--- src/rtl/umi_packet_split.sv ---
// -----------------------------------------------------------------------------
// umi_packet_split
//
// Narrowing stage for UMI packets. A packet arriving on the wide input bus
// (IDW bits of data) is re-emitted as a sequence of packets that each fit the
// narrow output bus (ODW bits). Destination and source addresses advance by
// one chunk (ODW/8 bytes) per beat. Only data-carrying opcodes (write,
// write_posted, rdma, read_resp) are split; every other opcode, and any packet
// that already fits in one chunk, passes through as a single unchanged beat.
//
// Ports:
//   clk, nreset            clock, asynchronous active-low reset
//   umi_in_valid/ready     input handshake
//   umi_in_cmd             input command (opcode/size/len/eom/... fields)
//   umi_in_dstaddr/srcaddr input addresses
//   umi_in_data            input data, byte 0 in bits [7:0]
//   umi_out_valid/ready    output handshake (valid holds until ready)
//   umi_out_cmd            output command, len/eom rewritten per chunk
//   umi_out_dstaddr/srcaddr per-chunk addresses
//   umi_out_data           per-chunk data
//
// Build option:
//   UMI_SPLIT_DATA_MASK_EN  when defined, output bytes beyond the chunk's
//                           byte count are forced to zero. Cycle behaviour
//                           is the same with or without it.
//
// Command field positions used here:
//   [4:0] opcode, [7:5] size, [15:8] len, [22] eom; everything else is
//   copied verbatim.
// -----------------------------------------------------------------------------
module umi_packet_split #(
    parameter int CW  = 32,
    parameter int AW  = 64,
    parameter int IDW = 256,
    parameter int ODW = 64
) (
    input  logic           clk,
    input  logic           nreset,
    input  logic           umi_in_valid,
    input  logic [CW-1:0]  umi_in_cmd,
    input  logic [AW-1:0]  umi_in_dstaddr,
    input  logic [AW-1:0]  umi_in_srcaddr,
    input  logic [IDW-1:0] umi_in_data,
    output logic           umi_in_ready,
    output logic           umi_out_valid,
    output logic [CW-1:0]  umi_out_cmd,
    output logic [AW-1:0]  umi_out_dstaddr,
    output logic [AW-1:0]  umi_out_srcaddr,
    output logic [ODW-1:0] umi_out_data,
    input  logic           umi_out_ready
);

    localparam int              CHUNK   = ODW / 8;
    localparam logic [16:0]     CHUNK_B = 17'(CHUNK);
    localparam logic [AW-1:0]   CHUNK_A = AW'(CHUNK);

`ifdef UMI_SPLIT_DATA_MASK_EN
    localparam bit MASK_EN = 1'b1;
`else
    localparam bit MASK_EN = 1'b0;
`endif

    typedef enum logic [0:0] {
        ST_IDLE  = 1'b0,
        ST_SPLIT = 1'b1
    } state_t;

    // Opcodes that carry a data payload and therefore may be split.
    function automatic logic is_data_op(input logic [4:0] op);
        logic r;
        case (op)
            5'h03:   r = 1'b1;   // write
            5'h05:   r = 1'b1;   // write_posted
            5'h07:   r = 1'b1;   // rdma
            5'h02:   r = 1'b1;   // read response
            default: r = 1'b0;
        endcase
        return r;
    endfunction

    // Bytes carried by the chunk that starts with `rem` bytes outstanding.
    function automatic logic [16:0] min_chunk(input logic [16:0] rem);
        logic [16:0] r;
        if (rem > CHUNK_B) begin
            r = CHUNK_B;
        end else begin
            r = rem;
        end
        return r;
    endfunction

    // Command for one chunk of a split packet: len shrinks to the chunk,
    // eom survives only on the final chunk.
    function automatic logic [CW-1:0] beat_cmd(input logic [CW-1:0] cmd,
                                               input logic [16:0] rem);
        logic [CW-1:0] c;
        logic [16:0]   cb;
        c = cmd;
        cb = min_chunk(rem);
        c[15:8] = 8'((cb >> cmd[7:5]) - 17'd1);
        if (rem <= CHUNK_B) begin
            c[22] = cmd[22];
        end else begin
            c[22] = 1'b0;
        end
        return c;
    endfunction

    // Zero bytes at index >= cb when masking is built in; identity otherwise.
    function automatic logic [ODW-1:0] mask_data(input logic [ODW-1:0] d,
                                                 input logic [16:0] cb);
        logic [ODW-1:0] m;
        m = '0;
        for (int i = 0; i < CHUNK; i++) begin
            if (!MASK_EN || (17'(i) < cb)) begin
                m[i*8 +: 8] = 8'hFF;
            end else begin
                m[i*8 +: 8] = 8'h00;
            end
        end
        return d & m;
    endfunction

    state_t           state_r;
    logic [1:0]       rst_done_r;
    logic             out_valid_r;
    logic [CW-1:0]    out_cmd_r;
    logic [AW-1:0]    out_dst_r;
    logic [AW-1:0]    out_src_r;
    logic [ODW-1:0]   out_data_r;
    // Working copy describing the next chunk still to be presented.
    logic [CW-1:0]    cmd_r;
    logic [16:0]      rem_r;
    logic [AW-1:0]    dst_r;
    logic [AW-1:0]    src_r;
    logic [IDW-1:0]   data_r;

    logic [2:0]       in_size_s;
    logic [16:0]      in_bytes_s;
    logic [16:0]      in_cb_s;
    logic             in_data_op_s;
    logic             in_illegal_s;
    logic             split_s;
    logic             in_ready_s;
    logic             accept_s;

    assign in_size_s    = umi_in_cmd[7:5];
    // (len+1) << size is exact in 17 bits: at most 256 * 128.
    assign in_bytes_s   = ({9'd0, umi_in_cmd[15:8]} + 17'd1) << in_size_s;
    assign in_cb_s      = min_chunk(in_bytes_s);
    assign in_data_op_s = is_data_op(umi_in_cmd[4:0]);
    // A word wider than the output chunk cannot be split; it goes out as one
    // truncated beat.
    assign in_illegal_s = in_data_op_s & ((17'd1 << in_size_s) > CHUNK_B);
    assign split_s      = in_data_op_s & ~in_illegal_s & (in_bytes_s > CHUNK_B);

    // Ready only in IDLE with the output slot free or draining this cycle,
    // which lets a new packet enter on the same edge the last beat leaves.
    assign in_ready_s = rst_done_r[1] & (state_r == ST_IDLE) &
                        (~out_valid_r | umi_out_ready);
    assign accept_s   = umi_in_valid & in_ready_s;

    // Splitter state machine: output beat registers plus working chunk state.
    always_ff @(posedge clk or negedge nreset) begin
        if (!nreset) begin
            state_r     <= ST_IDLE;
            rst_done_r  <= 2'b00;
            out_valid_r <= 1'b0;
            out_cmd_r   <= '0;
            out_dst_r   <= '0;
            out_src_r   <= '0;
            out_data_r  <= '0;
            cmd_r       <= '0;
            rem_r       <= 17'd0;
            dst_r       <= '0;
            src_r       <= '0;
            data_r      <= '0;
        end else begin
            rst_done_r <= {rst_done_r[0], 1'b1};
            case (state_r)
                ST_IDLE: begin
                    if (accept_s) begin
                        out_valid_r <= 1'b1;
                        if (split_s) begin
                            out_cmd_r <= beat_cmd(umi_in_cmd, in_bytes_s);
                            state_r   <= ST_SPLIT;
                        end else begin
                            out_cmd_r <= umi_in_cmd;
                            state_r   <= ST_IDLE;
                        end
                        out_dst_r  <= umi_in_dstaddr;
                        out_src_r  <= umi_in_srcaddr;
                        out_data_r <= mask_data(umi_in_data[ODW-1:0], in_cb_s);
                        // Pre-advance to the second chunk; ignored unless split.
                        cmd_r  <= umi_in_cmd;
                        rem_r  <= in_bytes_s - CHUNK_B;
                        dst_r  <= umi_in_dstaddr + CHUNK_A;
                        src_r  <= umi_in_srcaddr + CHUNK_A;
                        data_r <= umi_in_data >> ODW;
                    end else if (umi_out_ready) begin
                        out_valid_r <= 1'b0;
                    end else begin
                        out_valid_r <= out_valid_r;
                    end
                end
                ST_SPLIT: begin
                    if (umi_out_ready) begin
                        out_cmd_r  <= beat_cmd(cmd_r, rem_r);
                        out_dst_r  <= dst_r;
                        out_src_r  <= src_r;
                        out_data_r <= mask_data(data_r[ODW-1:0], min_chunk(rem_r));
                        rem_r      <= rem_r - CHUNK_B;
                        dst_r      <= dst_r + CHUNK_A;
                        src_r      <= src_r + CHUNK_A;
                        data_r     <= data_r >> ODW;
                        // Leave SPLIT as the final chunk is loaded so the
                        // next packet can be accepted when it commits.
                        if (rem_r <= CHUNK_B) begin
                            state_r <= ST_IDLE;
                        end else begin
                            state_r <= ST_SPLIT;
                        end
                    end else begin
                        state_r <= ST_SPLIT;
                    end
                end
                default: begin
                    state_r     <= ST_IDLE;
                    out_valid_r <= 1'b0;
                end
            endcase
        end
    end

    assign umi_in_ready    = in_ready_s;
    assign umi_out_valid   = out_valid_r;
    assign umi_out_cmd     = out_cmd_r;
    assign umi_out_dstaddr = out_dst_r;
    assign umi_out_srcaddr = out_src_r;
    assign umi_out_data    = out_data_r;

    umi_packet_split_chk u_chk (
        .clk     (clk),
        .nreset  (nreset),
        .accept  (accept_s),
        .illegal (in_illegal_s)
    );

endmodule

// -----------------------------------------------------------------------------
// umi_packet_split_chk
//
// Simulation checks for umi_packet_split.
// Ports: clk, nreset, accept (input handshake fired), illegal (accepted
// packet has a word size wider than one output chunk).
// -----------------------------------------------------------------------------
module umi_packet_split_chk (
    input  logic clk,
    input  logic nreset,
    input  logic accept,
    input  logic illegal
);

    // Flag split-opcode packets whose word size exceeds the output chunk.
    always_ff @(posedge clk) begin
        if (nreset) begin
            assert (!(accept && illegal))
                else $error("umi_packet_split: word size wider than output chunk");
        end
    end

endmodule

--- config.mk ---
export PLATFORM = asap7
export DESIGN_NAME = umi_packet_split
export DESIGN_NICKNAME = d
export VERILOG_FILES = /design/src/rtl/umi_packet_split.sv
export SDC_FILE = /design/constraint.sdc
export NUM_CORES = 1
export LEC_CHECK = 0
export BUFFER_PORTS_ARGS = -buffer_cell BUFx3_ASAP7_75t_R
export CAP_MARGIN = 20
export CORE_ASPECT_RATIO = 1.25
export CORE_MARGIN = 1.5
export CORE_UTILIZATION = 52
export CORNER = BC
export DETAILED_ROUTE_END_ITERATION = 6
export PLACE_DENSITY = 0.81
export SLEW_MARGIN = 10
export SYNTH_ARGS = -nofsm -noshare
export SYNTH_HDL_FRONTEND = slang
export SYNTH_HIERARCHICAL = 1
export SYNTH_MINIMUM_KEEP_SIZE = 0
export SYNTH_SLANG_ARGS = --single-unit
--- constraint.sdc ---
# times in ps, capacitances in fF
create_clock -name clk -period 329 [get_ports clk]
set_input_delay 65.8 -clock clk [delete_from_list [all_inputs] [get_ports clk]]
set_output_delay 65.8 -clock clk [all_outputs]
set_load 0.5 [all_outputs]
==> reports/results.tsv, run 1 <==
metric	value	unit
status	complete, but fails checks	
violations	slew limit, setup timing	
firstDrtPassIters	4	
cap_violations	0	
layout_common_cells	BUFx3 (855), TIEHIx1 (590), DFFASRHQNx1 (589)	
ant_nets	0	
clk_pin_slew_worst_paths	21	ps
synth_area_leaders	DFFASRHQNx1 (47%), AOI21x1 (6.6%), NAND2x1 (6.1%), OA211x2 (6.1%), AO21x1 (6.0%)	
cts_max_path_buffers	3	
path_max_fanout	7	
path_class	reg -> reg	
core_area	913	sq um
cp.required	392	ps
die_h	36.9	microns
max-slew-margin-rel	-7.09	%
ys.flop_type	DFFASRHQNx1	
syn_area_per_cell	0.144	sq um
place_congestion	0.606	
setup_ws	-6.30	ps
worstPathArrival	399	ps
synthArstFlopShare	100	%
rows	125	
yosys_warnings	32	
via_count	37900	
pre_cts_ws	-5.21	ps
syn_area	478	sq um
final-hold-violation-count	0	
crit_path_end_kind	register	
grt_max_degree	123	
fmax	2980	MHz
start_util	52.3	%
crit_path_start_kind	register	
worst_clock_skew	10.3	ps
path_cells	BUFx6f > BUFx6f > NOR2x1 > AO21x2 > AND5x2 > AND5x2 > NAND3x1 > OR4x1 > OR3x1 > OR5x1 > AND2x2 > OAI22x1	
io_pins	646	
min_period_over_period	102	%
cp_top_family	simple AND/OR/NAND/NOR gates	
gr-usage-all-layers	13.4	%
worst_slew_pin_slew	343	ps
overflow	0	
cts-root-buf	BUFx8	
cts-htree-levels	1	
nFillCells	4315	
vias_per_cell	7.52	
ys_types	49	
critPathBufInv	2	
final_common_cell	BUFx3	
synthToLayoutAreaGrowth	25.6	%
synth_cells	3311	
first_global_vias	33500	
period_needed	335	ps
powerDensity	10500	nW/um^2
diodes	0	
grt_pass1_wl	19.1	mm
irDropWorstVdd	8190	uV
clk_latency	80	ps
die_area	1110	sq um
routedWlPerCell	2.57	microns
yosysTopAreaCellShare	46.7	%
synth_top_area_cell	DFFASRHQNx1	
drive_gt1_share	36.6	%
dp_hpwl	9.81	mm
rsz0062_at_grt	true	
tns	-24.5	ps
power_leakage	340	nW
cts_buffers	30	
drc	0	
finalNetCount	5118	
die_w	30.1	microns
cts_sinks	589	
numPortBuffers	645	
maxSlewViolCount	63	
setup_viol	12	
ys_seq_area_share	46.7	%
wl	12.9	mm
cts_tree	done	
synth_seq_cells	589	
cp_slowest_stage_delay	46	ps
drt_iter0_drc	893	
hold_path_class	in -> reg	
slowest_stage	DFFASRHQNx1	
-- cell usage after synthesis (2+ instances only) --
cell type / n
BUFx12f: 3
XNOR2x2: 35
OAI22x1: 15
AND3x4: 3
OA21x2: 186
OR4x1: 14
AND4x1: 32
OAI21x1: 27
BUFx3: 14
AO31x2: 3
AO22x1: 8
BUFx4f: 5
AOI221x1: 9
AO21x1: 327
NAND3x1: 11
NAND2x1: 334
BUFx2: 232
BUFx6f: 4
AOI211x1: 5
OR2x2: 27
AOI21x1: 272
OA22x2: 5
OA211x2: 249
AND4x2: 2
NOR2x1: 194
AND3x1: 87
AOI22x1: 4
XOR2x1: 2
AO21x2: 2
NOR3x1: 3
AO32x1: 71
AND3x2: 2
AND2x2: 68
AND5x1: 9
DFFASRHQNx1: 589
OR5x1: 3
INVx1: 361
AND5x2: 2
AO221x1: 10
OR3x1: 26
XOR2x2: 46
AO211x2: 3
-- registers in the layout (all words and copies together), names as in the netlist --
name,cells
cmd_r,24
umi_out_dstaddr,64
rem_r,17
umi_out_valid,1
state_r,1
umi_out_srcaddr,64
umi_out_cmd,32
data_r,192
dst_r,64
rst_done_r,2
src_r,64
umi_out_data,64
-- logic make-up after synthesis --
group | after synthesis | share of synthesized area, %
and+or+nand+nor | 820 | 15.7
xor gates and xnor gates | 83 | 2.79
AOI/OAI and AO/OA | 1198 | 27.3
buffers and inverters | 620 | 7.52
DFF | 589 | 46.7
other | 1 | 0.00915
-- metal layers --
layer  vias to the layer above  global-route usage (%)  wire length, microns
M7                           -                       0                     0
M6                           0                       0                     0
M5                           2                    3.45                   562
M4                         460                    4.92                  2070
M3                        3258                    27.2                  6310
M2                       20700                    30.4                  3980
M1                       13500                       -                     -
-- worst register-to-register path, stage by stage, from the launching register on --
cell	delay [ps]
DFFASRHQNx1	46
BUFx6f	21
BUFx6f	23
NOR2x1	8
AO21x2	15
AND5x2	32
AND5x2	36
NAND3x1	17
OR4x1	37
OR3x1	27
OR5x1	33
AND2x2	16
OAI22x1	10
-- layout make-up --
cell class                 instances  area, sq um  area share [%]
clock buffer                      41         11.5            1.92
clock inverter                    15         2.19           0.364
inverter                         362         15.8            2.64
multi-input combinational       2102          219            36.5
sequential                       589          223            37.2
tap                              313         9.13            1.52
tie                              590         25.8            4.30
timing repair buffer            1023         93.4            15.6
-- stage by stage --
step / total power, mW / instance area [sq um] / hold slack, ps / util [%] / cells
6_report: 6.29 / 600 / 6.55 / 65.8 / 5035
5_1_grt: 6.44 / 600 / 0.159 / 65.8 / 5035
4_1_cts: 6.28 / 598 / 0.0362 / 65.4 / 5016
3_5_place_dp: 4.25 / 576 / 31.9 / 63.1 / 4866
3_3_place_gp: 4.23 / 576 / 30.9 / 63.1 / 4866
2_1_floorplan: 3.61 / 504 / 30.8 / - / 3900
-- final timing paths --
path / start / to / slack [ps] / depth (start not counted)
worst max-delay path: state_r$_DFF_PN0_ / dst_r[60]$_DFFE_PN0P_ / -6 / 12
worst min-delay path: umi_in_data[35] / umi_out_data[35]$_DFFE_PN0P_ / 7 / 4
worst max register to register: state_r$_DFF_PN0_ / dst_r[60]$_DFFE_PN0P_ / -6 / 12
worst min register to register: rst_done_r[0]$_DFF_PN0_ / rst_done_r[1]$_DFF_PN0_ / 32 / 1
max in group asynchronous: nreset / umi_out_dstaddr[46]$_DFFE_PN0P_ / 190 / 4
min in group asynchronous: nreset / umi_out_data[35]$_DFFE_PN0P_ / 13 / 3
-- power by group --
part	internal [mW]	total [mW]	switching, mW
registers	2.42	2.60	0.176
logic	0.871	1.64	0.770
clock network	1.03	2.04	1.01
-- timing repair --
action / in CTS / in global routing
gates resized for setup: 16 / 19
setup buffers: 2 / 13
hold buffers: 92 / 3
endpoints found under the setup margin: 13 / 151
pin swaps: 5 / 12
cloned: 1 / 3
endpoints found under the hold margin: 126 / 3
Note: power is estimated with default switching activity, not from simulation.
==> run 2: changes to the inputs <==
--- a/config.mk
+++ b/config.mk
@@ -7,11 +7,15 @@
 export LEC_CHECK = 0
 export BUFFER_PORTS_ARGS = -buffer_cell BUFx3_ASAP7_75t_R
 export CAP_MARGIN = 20
+export CELL_PAD_IN_SITES_DETAIL_PLACEMENT = 0
+export CELL_PAD_IN_SITES_GLOBAL_PLACEMENT = 2
 export CORE_ASPECT_RATIO = 1.25
 export CORE_MARGIN = 1.5
-export CORE_UTILIZATION = 52
+export CORE_UTILIZATION = 35
 export CORNER = BC
+export CTS_CLUSTER_SIZE = 25
 export DETAILED_ROUTE_END_ITERATION = 6
+export GPL_TIMING_DRIVEN = 0
 export PLACE_DENSITY = 0.81
 export SLEW_MARGIN = 10
 export SYNTH_ARGS = -nofsm -noshare
==> reports/results.tsv, run 2 (synthesized netlist as in run 1, its figures left out) <==
metric	value	unit	change
period_needed	392	ps	was 335 ps
die_h	44.3	microns	was 36.9 microns
setup_viol	142		was 12
overflow	0		unchanged
min_period_over_period	119	%	was 102%
place_congestion	0.599		was 0.606
rows	152		was 125
path_class	in -> async		was reg -> reg
cts-root-buf	BUFx8		unchanged
powerDensity	10300	nW/um^2	was 10500 nW/um^2
worstRegToRegCells	17		was 12
nFillCells	7227		was 4315
via_count	39200		was 37900
tns	-4491	ps	was -24.5 ps
start_util	35.3	%	was 52.3%
grt_max_degree	136		was 123
maxSlewViolCount	34		was 63
cts-htree-levels	2		was 1
finalNetCount	5225		was 5118
setup_ws	-62.7	ps	was -6.30 ps
die_w	36.1	microns	was 30.1 microns
drc	0		unchanged
rsz0062_at_grt	true		unchanged
ant_nets	0		unchanged
vias_per_cell	7.53		was 7.52
hold_depth	3		was 4
wl	16.8	mm	was 12.9 mm
cap_violations	0		unchanged
postLayoutCoreUtil	45.9	%	was 65.8%
diodes	0		unchanged
numPortBuffers	637		was 645
cp.required	426	ps	was 392 ps
gr-usage-all-layers	12.2	%	was 13.4%
pre_cts_ws	-103	ps	was -5.21 ps
violations	slew limit, setup timing		unchanged
crit_path_start_kind	input pin		was register
worst_slew_pin_slew	349	ps	was 343 ps
crit_path_end_kind	asynchronous set/reset pin		was register
total_power	6.39	mW	was 6.29 mW
cts_sinks	589		unchanged
io_pins	646		unchanged
fmax	2550	MHz	was 2980 MHz
max-slew-margin-rel	-9.18	%	was -7.09%
final-hold-violation-count	0		unchanged
fin_area	622	sq um	was 600 sq um
drive_gt1_share	39.6	%	was 36.6%
final_common_cell	BUFx3		unchanged
cts_tree	done		unchanged
clk_latency	77	ps	was 80 ps
irDropWorstVdd	4150	uV	was 8190 uV
power_leakage	362	nW	was 340 nW
top_register	data_r		unchanged
clk_pin_slew_worst_paths	15	ps	was 21 ps
place_area	573	sq um	was 576 sq um
cts_buffers	34		was 30
crit_start	nreset		was state_r$_DFF_PN0_
grt_pass1_wl	23.2	mm	was 19.1 mm
hold_path_class	in -> reg		unchanged
firstDrtPassIters	4		unchanged
routedWlPerCell	3.23	microns	was 2.57 microns
core_area	1350	sq um	was 913 sq um
r2r-start	state_r$_DFF_PN0_		unchanged
largest_reg_flops	192		unchanged
status	complete, but fails checks		unchanged
die_area	1600	sq um	was 1110 sq um
path_max_fanout	120		was 7
cts_max_path_buffers	3		unchanged
worst_clock_skew	9.41	ps	was 10.3 ps
dp_hpwl	13.0	mm	was 9.81 mm
synthToLayoutAreaGrowth	30.1	%	was 25.6%
min_from	umi_out_ready		was umi_in_data[35]
drt_iter0_drc	737		was 893
worstPathArrival	489	ps	was 399 ps
layout_common_cells	BUFx3 (780), TIEHIx1 (590), DFFASRHQNx1 (589)		was BUFx3 (855), TIEHIx1 (590), DFFASRHQNx1 (589)
first_global_vias	34000		was 33500
==> run 2: cell count changes in the layout (fill, tap and decap cells not counted), moves of 8 or more <==
| cell | before | now |
|---|---|---|
| BUFx3 | 855 | 780 |
| AO21x2 | 4 | 45 |
| AND3x4 | 3 | 19 |
| BUFx8 | 6 | 14 |
| BUFx4f | 3 | 50 |
| BUFx2 | 96 | 213 |
| AND3x1 | 85 | 71 |
| BUFx12f | 6 | 27 |
| AND2x4 | 2 | 11 |
| AO21x1 | 325 | 284 |
| BUFx6f | 59 | 49 |
| AND2x2 | 67 | 59 |
==> run 2: metrics by stage <==
step | hold WS [ps] | std cells
floorplan | 30.8 | 3900
global placement | 31.3 | 4918
detailed placement | 31.1 | 4923
CTS | 2.17 | 5153
global route | 4.12 | 5209
finish | 11.3 | 5209
==> run 2: timing repair <==
action,4_1_cts,5_1_grt
hold buffers,94,0
pin swaps,25,42
endpoints found under the setup margin,588,416
hold endpoints to repair,93,0
cloned,1,5
setup buffers,78,51
resized for setup,279,132
==> run 2: layer usage <==
layer	global-route usage, %	wire length, microns	vias up
M4	6.76	2610	317
M3	22.7	7460	2823
M1	-	-	13700
M7	0	0	-
M2	28.1	6180	22400
M6	0	1	0
M5	2.55	569	2
==> run 2: report_power, final <==
group / switching (mW) / total, mW / leakage (nW) / internal [mW]
clock network: 1.03 / 2.14 / 13.4 / 1.11
logic: 0.794 / 1.65 / 280 / 0.851
registers: 0.172 / 2.60 / 69.5 / 2.43
total: 1.99 / 6.39 / 362 / 4.39
==> run 2: final cells by class <==
type	count	area (sq um)	share of cell area, %
buffer	253	27.2	4.38
sequential	589	223	35.9
tie	590	25.8	4.15
clock inverter	8	1.74	0.279
inverter	362	15.9	2.56
multi-input combinational	2102	224	36.0
clock buffer	51	12.9	2.07
tap	381	11.1	1.79
timing repair buffer	873	80.2	12.9
==> run 2: path summary, 6_finish.rpt <==
kind	slack, ps	to
max in group clk	-27	src_r[59]$_DFFE_PN0P_
max reg2reg	-27	src_r[59]$_DFFE_PN0P_
min	11	umi_out_valid$_DFFE_PN0P_
min reg2reg	23	rst_done_r[1]$_DFF_PN0_
max	-63	dst_r[53]$_DFFE_PN0P_
min in group asynchronous	19	data_r[155]$_DFFE_PN0P_
==> run 2: worst max-delay path, stage by stage <==
cell and delay [ps]:
BUFx2 10, BUFx2 13, BUFx12 17, BUFx24 20, BUFx16f 23, BUFx24 38, BUFx24 50, BUFx24 25
==> run 3: changes to the inputs <==
--- a/config.mk
+++ b/config.mk
@@ -5,18 +5,19 @@
 export SDC_FILE = /design/constraint.sdc
 export NUM_CORES = 1
 export LEC_CHECK = 0
+export ABC_AREA = 1
 export BUFFER_PORTS_ARGS = -buffer_cell BUFx3_ASAP7_75t_R
 export CAP_MARGIN = 20
 export CELL_PAD_IN_SITES_DETAIL_PLACEMENT = 0
 export CELL_PAD_IN_SITES_GLOBAL_PLACEMENT = 2
 export CORE_ASPECT_RATIO = 1.25
-export CORE_MARGIN = 1.5
-export CORE_UTILIZATION = 35
+export CORE_MARGIN = 1
+export CORE_UTILIZATION = 34
 export CORNER = BC
 export CTS_CLUSTER_SIZE = 25
 export DETAILED_ROUTE_END_ITERATION = 6
 export GPL_TIMING_DRIVEN = 0
-export PLACE_DENSITY = 0.81
+export PLACE_DENSITY = 0.8
 export SLEW_MARGIN = 10
 export SYNTH_ARGS = -nofsm -noshare
 export SYNTH_HDL_FRONTEND = slang
==> reports/results.tsv, run 3 <==
metric	value	unit	change
status	complete, but fails checks		unchanged
violations	slew limit, setup timing		unchanged
die_w	36.0	microns	was 36.1 microns
maxSlewViolCount	42		was 34
synth_top_area_cell	DFFASRHQNx1		unchanged
die_area	1600	sq um	about the same
worst_clock_skew	8.69	ps	was 9.41 ps
rsz0062_at_grt	true		unchanged
path_cells	BUFx6f > BUFx6f > BUFx12f > NOR2x2 > AO21x2 > AND3x4 > AND3x4 > AND3x4 > NAND2x2 > NOR2x2 > AND3x1 > BUFx6f > NAND2x2 > BUFx3 > XNOR2x2 > AO21x1		was BUFx2 > BUFx2 > BUFx12 > BUFx24 > BUFx16f > BUFx24 > BUFx24 > BUFx24
overflow	0		unchanged
core_area	1440	sq um	was 1350 sq um
routedWlPerCell	3.13	microns	was 3.23 microns
instances_no_fill	5500		was 5209
yosys_warnings	32		unchanged
hold_path_class	in -> reg		unchanged
cts-htree-levels	2		unchanged
via_count	39900		was 39200
yosysTopAreaCellShare	45.5	%	was 46.7%
wl	17.2	mm	was 16.8 mm
postLayoutCoreUtil	43.7	%	was 45.9%
ys_types	46		was 49
worst_slew_pin_slew	373	ps	was 349 ps
finalNetCount	5504		was 5225
gr-usage-all-layers	12.4	%	was 12.2%
power_leakage	316	nW	was 362 nW
die_h	44.5	microns	was 44.3 microns
largest_reg_flops	192		unchanged
firstDrtPassIters	5		was 4
drt_iter0_drc	756		was 737
cts-root-buf	BUFx8		unchanged
cp_slowest_stage_delay	43	ps	was 50 ps
cp_top_family	simple AND/OR/NAND/NOR gates		was buffers and inverters
grt_pass1_wl	23.6	mm	was 23.2 mm
max-slew-margin-rel	-16.5	%	was -9.18%
setup_ws	-9.99	ps	was -62.7 ps
drc	0		unchanged
grt_max_degree	116		was 136
fin_area	629	sq um	was 622 sq um
yosys-top-cells-count	AO21x1 (718), DFFASRHQNx1 (589), NOR2x1 (553), INVx1 (415), NAND2x1 (243)		was DFFASRHQNx1 (589), INVx1 (361), NAND2x1 (334), AO21x1 (327), AOI21x1 (272)
place_congestion	0.590		was 0.599
diodes	0		unchanged
powerDensity	26400	nW/um^2	was 10300 nW/um^2
final-hold-violation-count	0		unchanged
synthToLayoutAreaGrowth	28.1	%	was 30.1%
ant_nets	0		unchanged
nFillCells	7728		was 7227
period_needed	339	ps	was 392 ps
syn_area	491	sq um	was 478 sq um
hold_slack	7.50	ps	was 11.3 ps
place_inst	5241		was 4923
path_max_fanout	7		was 120
multi_input_area	233	sq um	was 224 sq um
place_area	586	sq um	was 573 sq um
irDropWorstVdd	7240	uV	was 4150 uV
ys.flop_type	DFFASRHQNx1		unchanged
synth_cells	3614		was 3311
min_period_over_period	103	%	was 119%
crit_path_start_kind	register		was input pin
path_class	reg -> reg		was in -> async
start_util	34.1	%	was 35.3%
cp.required	389	ps	was 426 ps
clk_pin_slew_worst_paths	19	ps	was 15 ps
cts_sinks	589		unchanged
syn_area_per_cell	0.136	sq um	was 0.144 sq um
layout_common_cells	BUFx3 (755), AO21x1 (660), TIEHIx1 (590)		was BUFx3 (780), TIEHIx1 (590), DFFASRHQNx1 (589)
cts_max_path_buffers	3		unchanged
numPortBuffers	640		was 637
synth_most_common_cell	AO21x1		was DFFASRHQNx1
cts_tree	done		unchanged
cts_buffers	34		unchanged
crit_path_end_kind	register		was asynchronous set/reset pin
rows	157		was 152
clk_latency	79	ps	was 77 ps
regArea	223	sq um	unchanged
final_common_cell	BUFx3		unchanged
first_global_vias	34900		was 34000
cap_violations	0		unchanged
io_pins	646		unchanged
synth_seq_cells	589		unchanged
dp_hpwl	13.3	mm	was 13.0 mm
setup_viol	60		was 142
top_register	data_r		unchanged
synthArstFlopShare	100	%	unchanged
vias_per_cell	7.25		was 7.53
ys_seq_area_share	45.5	%	was 46.7%
critPathBufInv	5		was 8
fmax	2950	MHz	was 2550 MHz
worstPathArrival	399	ps	was 489 ps
slowest_stage	DFFASRHQNx1		was BUFx24
synth_area_leaders	DFFASRHQNx1 (46%), AO21x1 (13%), NOR2x1 (9.9%), NAND2x1 (4.3%), INVx1 (3.7%)		was DFFASRHQNx1 (47%), AOI21x1 (6.6%), NAND2x1 (6.1%), OA211x2 (6.1%), AO21x1 (6.0%)
drive_gt1_share	33.1	%	was 39.6%
## run 3: cell types whose count changed in the layout (fill, tap and decap cells not counted), sizes merged, moves of 17 or more
cell | previous run | this run
OR3 | 27 | 8
AOI21 | 272 | 60
BUF | 1177 | 1122
XOR2 | 48 | 30
INV | 366 | 439
AO21 | 329 | 721
OA211 | 249 | 94
NOR2 | 194 | 560
NAND2 | 334 | 255
OAI22 | 15 | 40
OAI21 | 27 | 68
AND2 | 70 | 183
OA21 | 186 | 57
XNOR2 | 35 | 18
## run 3: final timing paths
path / from / to / slack, ps / cells past startpoint
worst max-delay path: state_r$_DFF_PN0_ / dst_r[57]$_DFFE_PN0P_ / -10 / 16
worst min-delay path: umi_in_data[232] / data_r[168]$_DFFE_PN0P_ / 8 / 3
worst max register to register: state_r$_DFF_PN0_ / dst_r[57]$_DFFE_PN0P_ / -10 / 16
worst min register to register: rst_done_r[0]$_DFF_PN0_ / rst_done_r[1]$_DFF_PN0_ / 32 / 1
max in group asynchronous: nreset / data_r[183]$_DFFE_PN0P_ / 48 / 7
min in group asynchronous: nreset / umi_out_srcaddr[44]$_DFFE_PN0P_ / 21 / 3
## run 3: layer usage
| layer | vias up | wire [microns] | track usage, % |
|---|---|---|---|
| M6 | 0 | 2 | 0 |
| M7 | - | 0 | 0 |
| M5 | 4 | 402 | 1.96 |
| M2 | 22600 | 6210 | 28.0 |
| M4 | 329 | 2580 | 6.84 |
| M1 | 14200 | - | - |
| M3 | 2736 | 8010 | 24.2 |
## run 3: kinds of logic (layout without fill, tap and decap cells)
group	count (synthesis)	in the layout	synth area share, %
buf+inv	658	1562	7.74
xor+xnor	48	48	1.57
flops	589	589	45.5
compound gates	1148	1148	23.2
simple gates	1170	1170	21.9
other cells	1	590	0.00891
## run 3: final cells by class
type | instances | area share, %
clock buffers | 41 | 1.72
repair buffers | 847 | 12.2
well taps | 393 | 1.82
plain buffers | 234 | 4.17
tie cells | 590 | 4.11
flip-flops and latches | 589 | 35.5
clock inverters | 18 | 0.304
multi-input cells | 2366 | 37.1
inverters | 422 | 3.01
## run 3: worst reg2reg max path: cells and delay by family (launching register included)
kind                      cells  stage delay (ps)
AOI/OAI and AO/OA             2               35
xor gates and xnor gates      1               20
buffers and inverters         5               84
DFF                           1               43
and+or+nand+nor               8              141
## run 3: report_power, final
group	switching (mW)	internal, mW
clock	1.05	0.955
sequential	0.808	4.38
combinational	4.75	4.62
## run 3: stage by stage
step	TNS (ps)	setup slack, ps	power, mW
6_report	-194	-9.99	16.6
5_1_grt	-636	-13.7	17.1
4_1_cts	-103	-7.31	16.0
3_5_place_dp	-28040	-79.3	13.7
3_3_place_gp	-193142	-380	13.8
2_1_floorplan	0	0.278	11.4
## run 3: repair_timing
action / in CTS / in global routing
setup buffers: 23 / 69
gates cloned: 3 / 11
hold buffers: 93 / 0
pin swaps: 13 / 54
endpoints found under the setup margin: 557 / 475
endpoints found under the hold margin: 106 / 0
gates resized for setup: 190 / 189
